==> config.mk <==
export PLATFORM = asap7
export DESIGN_NAME = bj_ram_sequencer
export DESIGN_NICKNAME = d
export VERILOG_FILES = /design/src/rtl/bj_ram_sequencer.sv
export SDC_FILE = /design/constraint.sdc
export NUM_CORES = 1
export LEC_CHECK = 0
export BUFFER_PORTS_ARGS = -buffer_cell BUFx2_ASAP7_75t_R
export CAP_MARGIN = 20
export CORE_MARGIN = 1.5
export CORE_UTILIZATION = 50
export CORNER = BC
export DETAILED_ROUTE_END_ITERATION = 12
export PLACE_DENSITY = 0.68
export SLEW_MARGIN = 40
export SYNTH_ARGS = -nofsm -noshare
export SYNTH_HDL_FRONTEND = slang
export SYNTH_SLANG_ARGS = --single-unit
==> constraint.sdc <==
# times in ps, capacitances in fF
create_clock -name clk_i -period 595 [get_ports clk_i]
set_clock_uncertainty 10 [all_clocks]
set_input_delay 178.5 -clock clk_i [delete_from_list [all_inputs] [get_ports clk_i]]
set_output_delay 178.5 -clock clk_i [all_outputs]
set_load 1 [all_outputs]
==> src/rtl/bj_ram_sequencer.sv <==
// Command sequencer that owns the blackjack game RAM port: turns bet/card/settle/round/read
// commands into ordered RAM read/write sequences with a 1-cycle registered read latency.
module bj_ram_sequencer #(
  parameter int CURRENCY_BITS = 16,
  parameter int MAX_CARDS     = 7
) (
  input  logic                     clk_i,
  input  logic                     rst_i,
  input  logic                     cmd_valid_i,
  output logic                     cmd_ready_o,
  input  logic [2:0]               cmd_op_i,
  input  logic                     cmd_who_i,
  input  logic [CURRENCY_BITS-1:0] cmd_data_i,
  output logic                     done_o,
  output logic [1:0]               status_o,
  output logic [CURRENCY_BITS-1:0] result_data_o,
  output logic [3:0]               ram_addr_o,
  output logic [CURRENCY_BITS-1:0] ram_wdata_o,
  output logic                     ram_we_o,
  input  logic [CURRENCY_BITS-1:0] ram_rdata_i
);
  localparam int CB = CURRENCY_BITS;

  localparam logic [2:0] OP_BET    = 3'd0;
  localparam logic [2:0] OP_ADD    = 3'd1;
  localparam logic [2:0] OP_SETTLE = 3'd2;
  localparam logic [2:0] OP_NEW    = 3'd3;
  localparam logic [2:0] OP_READ   = 3'd4;

  localparam logic [1:0] ST_OK    = 2'd0;
  localparam logic [1:0] ST_FUNDS = 2'd1;
  localparam logic [1:0] ST_FULL  = 2'd2;
  localparam logic [1:0] ST_BADOP = 2'd3;

  localparam logic [3:0] A_BAL   = 4'd0;
  localparam logic [3:0] A_BET   = 4'd1;
  localparam logic [3:0] A_PCNT  = 4'd2;
  localparam logic [3:0] A_DCNT  = 4'd3;
  localparam logic [3:0] A_PCARD = 4'd4;
  localparam logic [3:0] A_DCARD = 4'(4 + MAX_CARDS);

  typedef enum logic [3:0] {
    S_IDLE, S_BAL_A, S_BAL_D, S_BET_A, S_BET_D, S_WR_BAL, S_WR_BET,
    S_CNT_A, S_CNT_D, S_WR_CARD, S_WR_CNT, S_WR_PCNT, S_WR_DCNT, S_DONE
  } state_t;

  state_t        state_q;
  logic [2:0]    op_q;
  logic          who_q;
  logic [CB-1:0] data_q, bal_q, bet_q, cnt_q, result_q, wdata_q;
  logic          done_q, we_q;
  logic [1:0]    status_q;
  logic [3:0]    addr_q;

  logic [CB+1:0] credit_d, sum_d;
  logic [CB-1:0] settle_bal_d;
  logic [3:0]    cnt_addr_d, card_addr_d;
  logic          funds_bad_d, full_d;

  // Payout credit and saturating balance update; the sum carries two guard bits.
  always_comb begin
    credit_d = {(CB+2){1'b0}};
    case (data_q[1:0])
      2'd0:    credit_d = {(CB+2){1'b0}};
      2'd1:    credit_d = {2'b00, bet_q};
      2'd2:    credit_d = {1'b0, bet_q, 1'b0};
      2'd3:    credit_d = {1'b0, bet_q, 1'b0} + {3'b000, bet_q[CB-1:1]};
      default: credit_d = {(CB+2){1'b0}};
    endcase
    sum_d = {2'b00, ram_rdata_i} + credit_d;
    if (sum_d[CB+1:CB] != 2'b00) begin
      settle_bal_d = {CB{1'b1}};
    end else begin
      settle_bal_d = sum_d[CB-1:0];
    end
    cnt_addr_d  = who_q ? A_DCNT : A_PCNT;
    card_addr_d = (who_q ? A_DCARD : A_PCARD) + ram_rdata_i[3:0];
    funds_bad_d = (data_q == {CB{1'b0}}) || (data_q > bal_q);
    full_d      = (ram_rdata_i >= CB'(MAX_CARDS));
  end

  assign cmd_ready_o   = (state_q == S_IDLE) && !rst_i;
  assign done_o        = done_q;
  assign status_o      = status_q;
  assign result_data_o = result_q;
  assign ram_addr_o    = addr_q;
  assign ram_wdata_o   = wdata_q;
  assign ram_we_o      = we_q;

  // Sequencer FSM; every RAM-facing output is set on the edge entering the state that uses it.
  always_ff @(posedge clk_i) begin
    if (rst_i) begin
      state_q  <= S_IDLE;
      op_q     <= 3'd0;
      who_q    <= 1'b0;
      data_q   <= {CB{1'b0}};
      bal_q    <= {CB{1'b0}};
      bet_q    <= {CB{1'b0}};
      cnt_q    <= {CB{1'b0}};
      done_q   <= 1'b0;
      status_q <= ST_OK;
      result_q <= {CB{1'b0}};
      addr_q   <= 4'd0;
      wdata_q  <= {CB{1'b0}};
      we_q     <= 1'b0;
    end else begin
      done_q <= 1'b0;
      we_q   <= 1'b0;
      case (state_q)
        S_IDLE: begin
          if (cmd_valid_i) begin
            op_q   <= cmd_op_i;
            who_q  <= cmd_who_i;
            data_q <= cmd_data_i;
            case (cmd_op_i)
              OP_BET, OP_READ: begin
                addr_q  <= A_BAL;
                state_q <= S_BAL_A;
              end
              OP_ADD: begin
                addr_q  <= cmd_who_i ? A_DCNT : A_PCNT;
                state_q <= S_CNT_A;
              end
              OP_SETTLE: begin
                addr_q  <= A_BET;
                state_q <= S_BET_A;
              end
              OP_NEW: begin
                addr_q  <= A_PCNT;
                wdata_q <= {CB{1'b0}};
                we_q    <= 1'b1;
                state_q <= S_WR_PCNT;
              end
              default: begin
                state_q  <= S_DONE;
                done_q   <= 1'b1;
                status_q <= ST_BADOP;
                result_q <= {CB{1'b0}};
              end
            endcase
          end
        end
        S_BAL_A: state_q <= S_BAL_D;
        S_BAL_D: begin
          if (op_q == OP_SETTLE) begin
            bal_q   <= settle_bal_d;
            addr_q  <= A_BAL;
            wdata_q <= settle_bal_d;
            we_q    <= 1'b1;
            state_q <= S_WR_BAL;
          end else if (op_q == OP_BET) begin
            bal_q   <= ram_rdata_i;
            addr_q  <= A_BET;
            state_q <= S_BET_A;
          end else begin
            state_q  <= S_DONE;
            done_q   <= 1'b1;
            status_q <= ST_OK;
            result_q <= ram_rdata_i;
          end
        end
        S_BET_A: state_q <= S_BET_D;
        S_BET_D: begin
          bet_q <= ram_rdata_i;
          if (op_q == OP_BET) begin
            // Funds are judged before the stale-bet check.
            if (funds_bad_d) begin
              state_q  <= S_DONE;
              done_q   <= 1'b1;
              status_q <= ST_FUNDS;
              result_q <= {CB{1'b0}};
            end else if (ram_rdata_i != {CB{1'b0}}) begin
              state_q  <= S_DONE;
              done_q   <= 1'b1;
              status_q <= ST_BADOP;
              result_q <= {CB{1'b0}};
            end else begin
              bal_q   <= bal_q - data_q;
              addr_q  <= A_BAL;
              wdata_q <= bal_q - data_q;
              we_q    <= 1'b1;
              state_q <= S_WR_BAL;
            end
          end else if (ram_rdata_i == {CB{1'b0}}) begin
            state_q  <= S_DONE;
            done_q   <= 1'b1;
            status_q <= ST_BADOP;
            result_q <= {CB{1'b0}};
          end else begin
            addr_q  <= A_BAL;
            state_q <= S_BAL_A;
          end
        end
        S_WR_BAL: begin
          addr_q  <= A_BET;
          wdata_q <= (op_q == OP_BET) ? data_q : {CB{1'b0}};
          we_q    <= 1'b1;
          state_q <= S_WR_BET;
        end
        S_WR_BET: begin
          state_q  <= S_DONE;
          done_q   <= 1'b1;
          status_q <= ST_OK;
          result_q <= bal_q;
        end
        S_CNT_A: state_q <= S_CNT_D;
        S_CNT_D: begin
          if (full_d) begin
            state_q  <= S_DONE;
            done_q   <= 1'b1;
            status_q <= ST_FULL;
            result_q <= {CB{1'b0}};
          end else begin
            cnt_q   <= ram_rdata_i + CB'(1);
            addr_q  <= card_addr_d;
            wdata_q <= {{(CB-4){1'b0}}, data_q[3:0]};
            we_q    <= 1'b1;
            state_q <= S_WR_CARD;
          end
        end
        S_WR_CARD: begin
          addr_q  <= cnt_addr_d;
          wdata_q <= cnt_q;
          we_q    <= 1'b1;
          state_q <= S_WR_CNT;
        end
        S_WR_CNT: begin
          state_q  <= S_DONE;
          done_q   <= 1'b1;
          status_q <= ST_OK;
          result_q <= cnt_q;
        end
        S_WR_PCNT: begin
          addr_q  <= A_DCNT;
          wdata_q <= {CB{1'b0}};
          we_q    <= 1'b1;
          state_q <= S_WR_DCNT;
        end
        S_WR_DCNT: begin
          state_q  <= S_DONE;
          done_q   <= 1'b1;
          status_q <= ST_OK;
          result_q <= {CB{1'b0}};
        end
        S_DONE:  state_q <= S_IDLE;
        default: state_q <= S_IDLE;
      endcase
    end
  end
endmodule

After elaboration in Yosys (flattened, before gate mapping)
Cells that the tools add are included.
Word-level totals
  input bits: 39
  output and inout port bits: 41
  register bits after elaboration: 112
  word-level logic and storage cells: 160
Cells by class
  mux-type cells: 75
  $add $sub $neg: 5
  reduce and logical (&&, ||, !) cells: 26
  equal/unequal tests: 38
  bitwise operators: 1
  $lt $le $gt $ge: 2
Operator list (count)
  two-way mux 16 bit: 20
  one-hot mux 16 bit (7 select lines): 2
  one-hot mux 18 bit (4 select lines): 1
  two-way mux 4 bit: 16
  one-hot mux 4 bit (11 select lines): 1
  logical NOT 16 bit: 2
  one-hot mux 16 bit (2 select lines): 1
  one-hot mux 4 bit (4 select lines): 2
  AND reduction 8 bit: 4
  one-hot mux 4 bit (7 select lines): 1
  == test 4 bit, second input constant: 5
  != test 2 bit, second input constant: 10
  adder 16 x 18 -> 18 bit: 1
  adder 17 x 15 -> 18 bit: 1
  two-way mux 1 bit: 18
  two-way mux 2 bit: 9
  adder 16 x 1 -> 16 bit, second input constant: 1
  == test 4 x 3 -> 1 bit, second input constant: 4
  greater-or-equal comparator 16 x 3 -> 1 bit, second input constant: 1
  greater-than comparator 16 bit: 1
  nonzero test 16 bit: 1
  subtractor 16 bit: 1
  != test 3 bit, second input constant: 5
  nonzero test 7 bit: 2
  other kinds (28): 37

Logic depth before layout (Yosys ltp)
Gate-level depths: netlist of run 1.
  depth after elaboration: 7
  depth in mapped cells: 23
  depth with buffers taken out: 21

Worst setup path before layout of run 1
No wires, ideal clock.
  path type: input to register
  from: input ram_rdata_i[0]
  to: register wdata_q[15] (netlist: ram_wdata_o[15])
  buffers on the path: 2
  data arrival time: 546.8 ps
  cell stages on the path: 19
  slack: 25.1 ps
  library setup time: 13.1 ps
  data required time: 571.9 ps
  cells stage by stage: BUFx2 AND2x2 MAJx2 MAJx2 INVx1 FAx1 INVx1 FAx1 AND2x2 AO211x2 AO21x1 AO22x1 OA21x2 OA211x2 BUFx2 AO221x1 OA31x2 OA211x2 AOI211x1
Between the ends
  word-level cells in the longest chain between the ends: 5
  elaborated cells on any way between the ends: 10
  classes of those cells: 1 x add/sub; 1 x order compare; 2 x eq/ne; 3 x mux; 3 x reduce/logical
Ends and longest elaborated chain
  from (decl): RTL line 20  | input logic [CURRENCY_BITS-1:0] ram_rdata_i
  adder 16 x 18 -> 18 bit: RTL line 70  | sum_d = {2'b00, ram_rdata_i} + credit_d;
  nonzero test 2 bit: RTL line 71  | if (sum_d[CB+1:CB] != 2'b00) begin
  two-way mux 16 bit: RTL line 71
  two-way mux 16 bit: RTL line 145  | if (op_q == OP_SETTLE) begin
  one-hot mux 16 bit (7 select lines): RTL line 109  | case (state_q)
  to (signal assigned): RTL line 104  | wdata_q <= {CB{1'b0}};
  to (signal assigned): RTL line 130  | wdata_q <= {CB{1'b0}};
  to (signal assigned): RTL line 148  | wdata_q <= settle_bal_d;
  to (decl): RTL line 50  | logic [CB-1:0] data_q, bal_q, bet_q, cnt_q, result_q, wdata_q;
Parallel ways exist; a longest one is shown, timed or not. The select of a mux whose other input is x is not followed.
A chain may end at the register's enable or synchronous reset.

Worst setup path in the final report of run 1
  from: register bet_q[2]
  to: register wdata_q[15] (netlist: ram_wdata_o[15])
Between the ends
  word-level cells in the longest chain between the ends: 7
Ends and longest elaborated chain
  from (decl): RTL line 50
  from (signal assigned): RTL line 98  | bet_q <= {CB{1'b0}};
  from (signal assigned): RTL line 164  | bet_q <= ram_rdata_i;
  adder 17 x 15 -> 18 bit: RTL line 67  | 2'd3: credit_d = {1'b0, bet_q, 1'b0} + {3'b000, bet_q[CB-1:1]};
  one-hot mux 18 bit (4 select lines) *: RTL line 63  | case (data_q[1:0])
  adder 16 x 18 -> 18 bit *: RTL line 70
  nonzero test 2 bit: RTL line 71
  two-way mux 16 bit *: RTL line 71
  two-way mux 16 bit *: RTL line 145
  one-hot mux 16 bit (7 select lines) *: RTL line 109
Every way passes the cells marked *; elsewhere a longest branch is shown, timed or not. The select of a mux whose other input is x is not followed.

==> impl_results.md, run 1 <==
* H-tree depth at 3
* Final setup TNS at 0 ps
* Post-CTS sizing at 0
* Worst-Skew Late Latency at 56 ps
* Synthesized area per cell at 0.123 um^2
* Starting Density at 50.9%
* Gpl congestion at 0.592
* Hold slack at 31.5 ps
* Dpl hpwl at 2.54 mm
* Combinational share of power at 63.6%
* FFs w/ async S/R, synth at 0%
* Layout Cells excl Fill at 1291
* Number of CTS-inserted buffers at 9
* R2R setup slack at 86 ps
* GRT Total Usage at 10.3%
* Deepest clock path buffer count at 2
* Initial DRC Count at 271
* Design Area, Final at 147 um^2
* Global-route wire length before repair at 5.15 mm
* Antenna-violating nets left at 0
* Max FO, Critical Path at 8
* Routed wl M4 at 278 um
* I/O Buffers at 79
* CP Capture Type: register
* Dpl cells at 1273
* Final Hold Viols at 0
* Drt wl/cell at 2.62 um
* Sequential fraction of the synthesis area at 23.3%
* CTS tree: built
* Post-Syn Area at 140 um^2
* Most frequent cells in the layout: 122 x INVx1, 112 x DFFHQNx1, 103 x NAND2x1
* Vias in the first global route at 9688
* Clock-pin slew on the worst setup and hold paths at 29 ps
* Tcrit/Tclk final at 85.6%
* Pwr dens at 13400 mW/mm^2
* Cell Rows at 61
* Tmin final at 509 ps
* CTS sink cnt at 112
* P_sw at 0.000850 W
* Critical Path AT at 540 ps
* Placed cell areas at 144 um^2
* Synth unique cells at 47
* WL final at 3.38 mm
* Worst min path class: register to register
* Die Span X at 19.8 um
* Lkg Pwr at 96.2 nW
* Clock share of power at 9.0%
* M3 Routed Length at 1.75 mm
* Die area at 390 um^2
* DR DRC count at 0
* CP cell instances: OR2x2 > FAx1 > AO21x1 > AO22x1 > MAJx2 > INVx1 > FAx1 > INVx1 > FAx1 > AND2x2 > AO211x2 > AO21x1 > AO22x1 > OA21x2 > OA211x2 > AO221x1 > OA31x2 > OA211x2 > AOI211x1
* Top sig layer: M5
* RSZ-0062 raised after global routing: no
* Pint at 0.00112 W
* Primary FF master, synth: DFFHQNx1
* Grt total ovfl at 0
* Vias per cell at 8.47
* Post-CTS setup buffers at 0
* Hold Buf Count CTS at 0
* Commonest non-fill, non-tap cell in the layout: INVx1
* Rel. slew slack at 46.1%
* Measured slew at the worst slew-check pin at 172 ps
* Area grow syn2layout at 4.60%
* Cell mode on critical path: FAx1
* Register share of total power at 27.5%
* Sw Share at 43.1%
* Net Count, Synth at 1191
* Mapped Cells at 1145
* Number of max-cap violations at 0
* Nets at 1210
* Critical path data required time at 626 ps
* Share of cells above drive strength 1 at 39.5%
* Synth warn at 1
* Final Total Pwr at 0.00197 W
* DRT M2 WL at 1.28 mm
* Core Area at 276 um^2
* Largest net degree at the start of global routing at 71
* Highest ir drop seen on vdd at 4.72 mV
* Kind of critical path: register to register
* Final Max Tran Viols at 0
* Final setup viols at 0
* Number of I/O pins at 80
* Die Height at 19.8 um
* Synth Register Bits at 112
* Via count at 10900
* CP startpoint kind: register
* Outcome: completed
* Clock root cell: BUFx4
* Slowest stage delay, CP at 60 ps
* Slowest cell on crit path: DFFHQNx1
* Drt pass-1 iters at 4
* Highest clock rate at 1960 MHz
* ANT cells at 0
-- critical path, delay by kind of cell (launching register included) --
family / cells / cell delay, ps
adders and majority gates: 4 / 124
DFF: 1 / 60
AOI/OAI and AO/OA: 11 / 223
and+or+nand+nor: 2 / 50
buffers and inverters: 2 / 26
-- metal layers --
layer / vias to the layer above / global-route usage (%)
M1: 4155 / -
M2: 6075 / 23.4
M3: 615 / 22.1
M4: 85 / 1.85
M5: 0 / 2.07
M6: 0 / 0
M7: - / 0
-- power by group through the flow --
stage / sequential [W] / clock, W / combinational, W
5_1_grt: 0.000549 / 0.000185 / 0.00130
3_5_place_dp: 0.000553 / 0 / 0.00124
3_3_place_gp: 0.000554 / 0 / 0.00124
6_report: 0.000542 / 0.000177 / 0.00125
2_1_floorplan: 0.000489 / 0 / 0.00118
4_1_cts: 0.000541 / 0.000177 / 0.00124
-- flip-flops by register name, indices dropped and copies added, names as in the netlist, 2 cells and up --
register       cells
bet_q             16
bal_q             16
data_q            16
op_q               3
ram_wdata_o       16
status_o           2
ram_addr_o         4
state_q            4
cnt_q             16
result_data_o     16
-- cell type report --
class | count | area, um^2
fillers | 1534 | 129
multi-input cells | 827 | 95.6
flip-flops and latches | 112 | 32.7
repair buffers | 91 | 6.98
inverters | 123 | 5.39
well taps | 122 | 3.56
clock inverters | 7 | 1.71
clock buffers | 9 | 0.919
-- metrics by stage --
step	utilization (%)	worst slack, ps
2_1_floorplan	-	25.1
3_3_place_gp	52.2	35.7
3_5_place_dp	52.2	31.1
4_1_cts	53.1	85.8
5_1_grt	53.2	69.3
6_report	53.2	85.7
-- cell usage after synthesis, types with 2 or more instances --
cell        n  area [um^2]
AND2x2     47         4.11
AND3x1     43         3.76
AND4x1     17         1.74
AND5x1      3        0.350
AO211x2     4        0.933
AO21x1     77         6.74
AO221x1    13         1.90
AO222x2     2        0.350
AO22x1     10         1.31
AO31x2      5         1.17
AO32x1     10         1.17
AOI211x1   20         3.50
AOI21x1    25         2.92
AOI221x1   15         3.06
AOI22x1     5        0.729
BUFx2      72         5.25
BUFx3       4        0.350
BUFx6f      5        0.729
DFFHQNx1  112         32.7
FAx1        7         1.43
INVx1     122         5.34
MAJx2      15         1.97
NAND2x1   103         9.01
NAND3x1     3        0.481
NOR2x1     36         3.15
NOR3x1      4        0.642
OA211x2    91         10.6
OA21x2     54         5.51
OA222x2    24         4.20
OA22x2     11         1.60
OA31x2      9         1.97
OAI21x1    24         2.80
OAI22x1     3        0.437
OR2x2      23         2.01
OR3x1      40         3.50
OR4x1      14         1.43
XNOR2x2    48         7.70
XOR2x2     16         2.57
-- worst paths after layout --
kind | start | to | cells past startpoint
max | bet_q[2] | ram_wdata_o[15] | 19
min | cnt_q[5] | cnt_q[5] | 1
max reg2reg | bet_q[2] | ram_wdata_o[15] | 19
min reg2reg | cnt_q[5] | cnt_q[5] | 1
-- cell families (layout without fill, tap and decap cells) --
group | Yosys count | count (layout) | share of synthesized area (%)
AOI/OAI and AO/OA | 404 | 404 | 36.5
xor gates and xnor gates | 64 | 64 | 7.31
adders and majority gates | 22 | 22 | 2.42
buffers and inverters | 206 | 230 | 8.62
DFF | 112 | 112 | 23.3
and+or+nand+nor | 337 | 337 | 21.9
(Power assumes the default switching activity.)
==> inputs of run 2 (changes only) <==
REMOVE_ABC_BUFFERS = 1   (was unset)
==> run 2 against run 1 <==
  * First-iteration DRC count up 18%
  * Setup slack worse by 7.4 ps
  * Critical path depth up 2
  * Power up 1.3%
  * Sequential power about the same
  * Sequential share of layout area about the same
  * Die area unchanged
  * Fmax down 1.4%
  * Hold slack worse by 0.23 ps
  * Register-to-register slack worse by 7 ps
  * Cell count unchanged
==> impl_results.md, run 2 (synthesis gave the netlist of run 1 again) <==
* Outcome: completed
* Highest ir drop seen on vdd at 3.58 mV
* Lkg Pwr at 96.6 nW
* Tmin final at 517 ps
* Deepest clock path buffer count at 2
* Hold Buf Count CTS at 0
* Worst-Skew Late Latency at 53 ps
* Highest clock rate at 1940 MHz
* DR DRC count at 0
* Gpl congestion at 0.571
* Clock-pin slew on the worst setup and hold paths at 25 ps
* Commonest non-fill, non-tap cell in the layout: INVx1
* CP cell instances: INVx1 > BUFx3 > AND2x2 > FAx1 > INVx1 > MAJx2 > AO21x1 > FAx1 > AND2x2 > AO221x1 > OA211x2 > OA31x2 > OA31x2 > AO221x1 > MAJx2 > MAJx2 > XNOR2x2 > XNOR2x2 > OA222x2 > OA211x2 > AOI211x1
* Cell count of the worst reg-to-reg path at 21
* Worst path depth at 21
* Post-CTS setup buffers at 0
* I/O Buffers at 79
* Share of cells above drive strength 1 at 39.5%
* Worst min path class: register to register
* Dpl hpwl at 2.44 mm
* Cell mode on critical path: MAJx2
* Worst Path Buf+Inv at 3
* Dpl cells at 1274
* Slowest cell on crit path: DFFHQNx1
* Clock root cell: BUFx4
* CP startpoint kind: register
* Global-route wire length before repair at 5.16 mm
* CTS tree: built
* R2R setup slack at 78 ps
* RR Startpoint: data_q[0]
* Die area at 390 um^2
* Pint at 0.00116 W
* Rel. slew slack at 45.8%
* H-tree depth at 3
* Tcrit/Tclk final at 86.8%
* Cell Rows at 61
* Vias in the first global route at 9494
* Combinational share of power at 63.2%
* Core Area at 276 um^2
* Slowest stage delay, CP at 41 ps
* Final setup TNS at 0 ps
* Number of I/O pins at 80
* Nets at 1211
* Drt pass-1 iters at 4
* Critical path data required time at 625 ps
* Die Height at 19.8 um
* Area grow syn2layout at 4.61%
* Via count at 10900
* GRT Total Usage at 10.2%
* Drt wl/cell at 2.62 um
* Crit path max-delay family: compound AO/OA/AOI/OAI gates
* Largest net degree at the start of global routing at 71
* Sw Share at 42.1%
* Critical Path AT at 547 ps
* P_sw at 0.000840 W
* Number of max-cap violations at 0
* WL final at 3.39 mm
* Starting Density at 50.9%
* Register share of total power at 27.0%
* CP Capture Type: register
* Final Max Tran Viols at 0
* Initial DRC Count at 319
* RSZ-0062 raised after global routing: no
* Most frequent cells in the layout: 122 x INVx1, 112 x DFFHQNx1, 103 x NAND2x1
* FF-to-FF End: ram_wdata_o[15]
* Post-CTS sizing at 0
* Final Hold Viols at 0
* Die Span X at 19.8 um
* Grt total ovfl at 0
* Clock share of power at 9.8%
* Pwr dens at 13600 mW/mm^2
* Worst setup path start: data_q[0]
* Layout Cells excl Fill at 1291
* Final setup viols at 0
* Vias per cell at 8.47
* Antenna-violating nets left at 0
* CTS sink cnt at 112
* Max FO, Critical Path at 11
* Measured slew at the worst slew-check pin at 173 ps
* Crit path to: ram_wdata_o[15]
* Number of CTS-inserted buffers at 9
* Final-layout fill cell count at 1508
* ANT cells at 0
* Kind of critical path: register to register
run 2: worst min path at each step:
stage	start	to	depth (start not counted)
floorplan	cnt_q[3]	cnt_q[3]	1
global placement	cnt_q[8]	cnt_q[8]	1
detailed placement	cnt_q[8]	cnt_q[8]	1
CTS	cnt_q[8]	cnt_q[8]	1
global route	cnt_q[7]	cnt_q[7]	1
finish	cnt_q[8]	cnt_q[8]	1
run 2: power groups by stage:
stage                     logic [W]  clock network (W)  registers (W)
after floorplan             0.00108                  0       0.000541
after global routing        0.00131           0.000203       0.000546
final                       0.00126           0.000196       0.000539
after detailed placement    0.00125                  0       0.000551
after CTS                   0.00125           0.000196       0.000538
after global placement      0.00124                  0       0.000551
run 2: worst reg2reg max path, stage by stage, from the launching register on:
cell and delay, ps:
DFFHQNx1 41, INVx1 8, BUFx3 22, AND2x2 25
FAx1 23, INVx1 14, MAJx2 20, AO21x1 17
FAx1 20, AND2x2 21, AO221x1 27, OA211x2 36
OA31x2 23, OA31x2 18, AO221x1 28, MAJx2 23
MAJx2 20, XNOR2x2 21, XNOR2x2 26, OA222x2 22
OA211x2 28, AOI211x1 11
run 2: routing by layer:
| metal | routed length [um] | track usage, % | share of wire (%) |
|---|---|---|---|
| M7 | 0 | 0 | 0 |
| M6 | 0 | 0 | 0 |
| M5 | 67 | 1.80 | 2.0 |
| M4 | 300 | 1.44 | 8.9 |
| M3 | 1590 | 19.9 | 47 |
| M2 | 1430 | 26.4 | 42 |
run 2: cell type report:
type / count / area, um^2 / area share [%]
multi-input cells: 827 / 95.6 / 65.1
flip-flops and latches: 112 / 32.7 / 22.2
repair buffers: 92 / 7.01 / 4.78
inverters: 123 / 5.39 / 3.67
well taps: 122 / 3.56 / 2.42
clock buffers: 12 / 1.87 / 1.27
clock inverters: 3 / 0.744 / 0.506
run 2: metrics by stage:
| step | power (W) | hold slack, ps | worst slack, ps | area, um^2 | util, % |
|---|---|---|---|---|---|
| 6_report | 0.00200 | 31.2 | 78.3 | 147 | 53.3 |
| 5_1_grt | 0.00206 | 32.1 | 64.3 | 147 | 53.3 |
| 4_1_cts | 0.00199 | 31.1 | 80.3 | 147 | 53.1 |
| 3_5_place_dp | 0.00180 | 29.7 | 32.5 | 144 | 52.2 |
| 3_3_place_gp | 0.00179 | 29.7 | 35.7 | 144 | 52.2 |
| 2_1_floorplan | 0.00162 | 28.1 | 60.1 | 134 | - |
==> inputs of run 3 (changes only) <==
BUFFER_PORTS_ARGS = -buffer_cell BUFx3_ASAP7_75t_R   (was -buffer_cell BUFx2_ASAP7_75t_R)
==> run 3 against run 2 <==
  * Non-clock buffer count is 2 lower
  * Final area is 0.58% higher
  * Die area stayed put
  * Global-route usage is 0.13 points higher
  * First-iteration DRC count is 14% lower
  * Sequential power hardly changed
  * Fmax is 1.3% lower
  * Setup slack worse by 6.6 ps
  * Hold slack better by 0.23 ps
  * Highest routed layer unchanged
  * Clock-buffer cell count is 1 lower
  * Sequential cell count stayed put
==> impl_results.md, run 3 (synthesis gave the netlist of run 1 again) <==
* Outcome: completed
* Tmin final at 523 ps
* Worst min path class: register to register
* Vias per cell at 8.64
* DRT M2 WL at 1.39 mm
* Highest clock rate at 1910 MHz
* Dpl hpwl at 2.46 mm
* ANT cells at 0
* Crit path to: ram_wdata_o[15]
* Worst-Skew Late Latency at 55 ps
* Tcrit/Tclk final at 87.9%
* Final setup viols at 0
* CP cell instances: INVx1 > AND2x2 > FAx1 > INVx1 > MAJx2 > AO21x1 > FAx1 > AND2x2 > AO221x1 > OA211x2 > OA21x2 > OA31x2 > AO221x1 > MAJx2 > MAJx2 > XNOR2x2 > XNOR2x2 > OA222x2 > OA211x2 > AOI211x1
* Worst path depth at 20
* Deepest clock path buffer count at 2
* Post-CTS setup buffers at 0
* Crit path max-delay family: compound AO/OA/AOI/OAI gates
* Pwr dens at 13600 mW/mm^2
* R2R setup slack at 72 ps
* Post-CTS sizing at 0
* RSZ-0062 raised after global routing: no
* Cell mode on critical path: MAJx2
* Drt pass-1 iters at 4
* Clock root cell: BUFx4
* Max FO, Critical Path at 11
* Share of cells above drive strength 1 at 39.5%
* Largest net degree at the start of global routing at 71
* Commonest non-fill, non-tap cell in the layout: INVx1
* Gpl congestion at 0.581
* Global-route wire length before repair at 5.20 mm
* Slowest cell on crit path: DFFHQNx1
* Most frequent cells in the layout: 122 x INVx1, 112 x DFFHQNx1, 103 x NAND2x1
* WL final at 3.43 mm
* CP startpoint kind: register
* DR DRC count at 0
* Worst Path Buf+Inv at 2
* Number of max-cap violations at 0
* Final Max Tran Viols at 0
* Via count at 11100
* GRT Total Usage at 10.3%
* Critical path data required time at 627 ps
* Worst setup path start: data_q[0]
* Slowest stage delay, CP at 41 ps
* Measured slew at the worst slew-check pin at 163 ps
* Die Span X at 19.8 um
* CTS sink cnt at 112
* Die Height at 19.8 um
* Rel. slew slack at 49.2%
* Highest ir drop seen on vdd at 3.48 mV
* Number of I/O pins at 80
* Cell Rows at 61
* Kind of critical path: register to register
* Clock-pin slew on the worst setup and hold paths at 25 ps
* CTS tree: built
* Placed cell areas at 145 um^2
* Antenna-violating nets left at 0
* CP Capture Type: register
* Layout Cells excl Fill at 1290
* Final Total Pwr at 0.00200 W
* Final setup TNS at 0 ps
* Area grow syn2layout at 5.21%
* Routed wl M4 at 345 um
* I/O Buffers at 79
* Initial DRC Count at 274
* Number of CTS-inserted buffers at 9
* Hold Buf Count CTS at 0
* M3 Routed Length at 1.63 mm
* Core Area at 276 um^2
* Vias in the first global route at 9574
* FF-to-FF End: ram_wdata_o[15]
* Cell count of the worst reg-to-reg path at 20
* Starting Density at 50.9%
* Nets at 1209
* Critical Path AT at 556 ps
* Die area at 390 um^2
* Grt total ovfl at 0
* Design Area, Final at 148 um^2
* Dpl cells at 1272
* Final Hold Viols at 0
* RR Startpoint: data_q[0]
* H-tree depth at 3
* Drt wl/cell at 2.66 um
* Lkg Pwr at 98.2 nW
## run 3: cell count changes in the layout (fill, tap and decap cells not counted)
cell and delta:
CKINVDCx5p33 -1, CKINVDCx8 +1, BUFx2 -80, BUFx4f +1, BUFx24 -1, INVx6 +1
INVx8 +1, BUFx3 +77
## run 3: final cells by class
class | instances | area, um^2
well taps | 122 | 3.56
fillers | 1494 | 128
clock inverters | 5 | 1.01
clock buffers | 11 | 1.47
multi-input cells | 827 | 95.6
flip-flops and latches | 112 | 32.7
repair buffers | 90 | 7.99
inverters | 123 | 5.39
## run 3: power breakdown
group          leakage, nW  internal (W)  switching, W
registers             18.3      0.000421      0.000119
clock network         1.76     0.0000725      0.000115
logic                 78.1      0.000658      0.000616
total                 98.2       0.00115      0.000851
## run 3: how the worst min path moves through the flow
stage                        start        to  slack (ps)  depth (start not counted)
after floorplan           cnt_q[3]  cnt_q[3]          28                          1
after global placement    cnt_q[8]  cnt_q[8]          30                          1
after detailed placement  cnt_q[8]  cnt_q[8]          30                          1
after CTS                 cnt_q[6]  cnt_q[6]          31                          1
after global routing      cnt_q[6]  cnt_q[6]          33                          1
final                     cnt_q[5]  cnt_q[5]          31                          1
## run 3: metrics by stage
step | utilization, % | setup slack [ps] | hold WS (ps)
after global routing | 53.6 | 60.8 | 32.9
after global placement | 52.6 | 28.3 | 29.6
after CTS | 53.5 | 73.5 | 31.2
final | 53.6 | 71.7 | 31.5
after floorplan | - | 60.1 | 28.1
after detailed placement | 52.6 | 24.8 | 29.5
## run 3: routing by layer
| layer | up-vias | global-route usage, % | part of all wire, % |
|---|---|---|---|
| M2 | 6214 | 25.9 | 41 |
| M1 | 4151 | - | - |
| M3 | 709 | 20.6 | 48 |
| M5 | 0 | 1.72 | 1.9 |
| M6 | 0 | 0 | 0 |
| M7 | - | 0 | 0 |
| M4 | 72 | 2.07 | 10 |
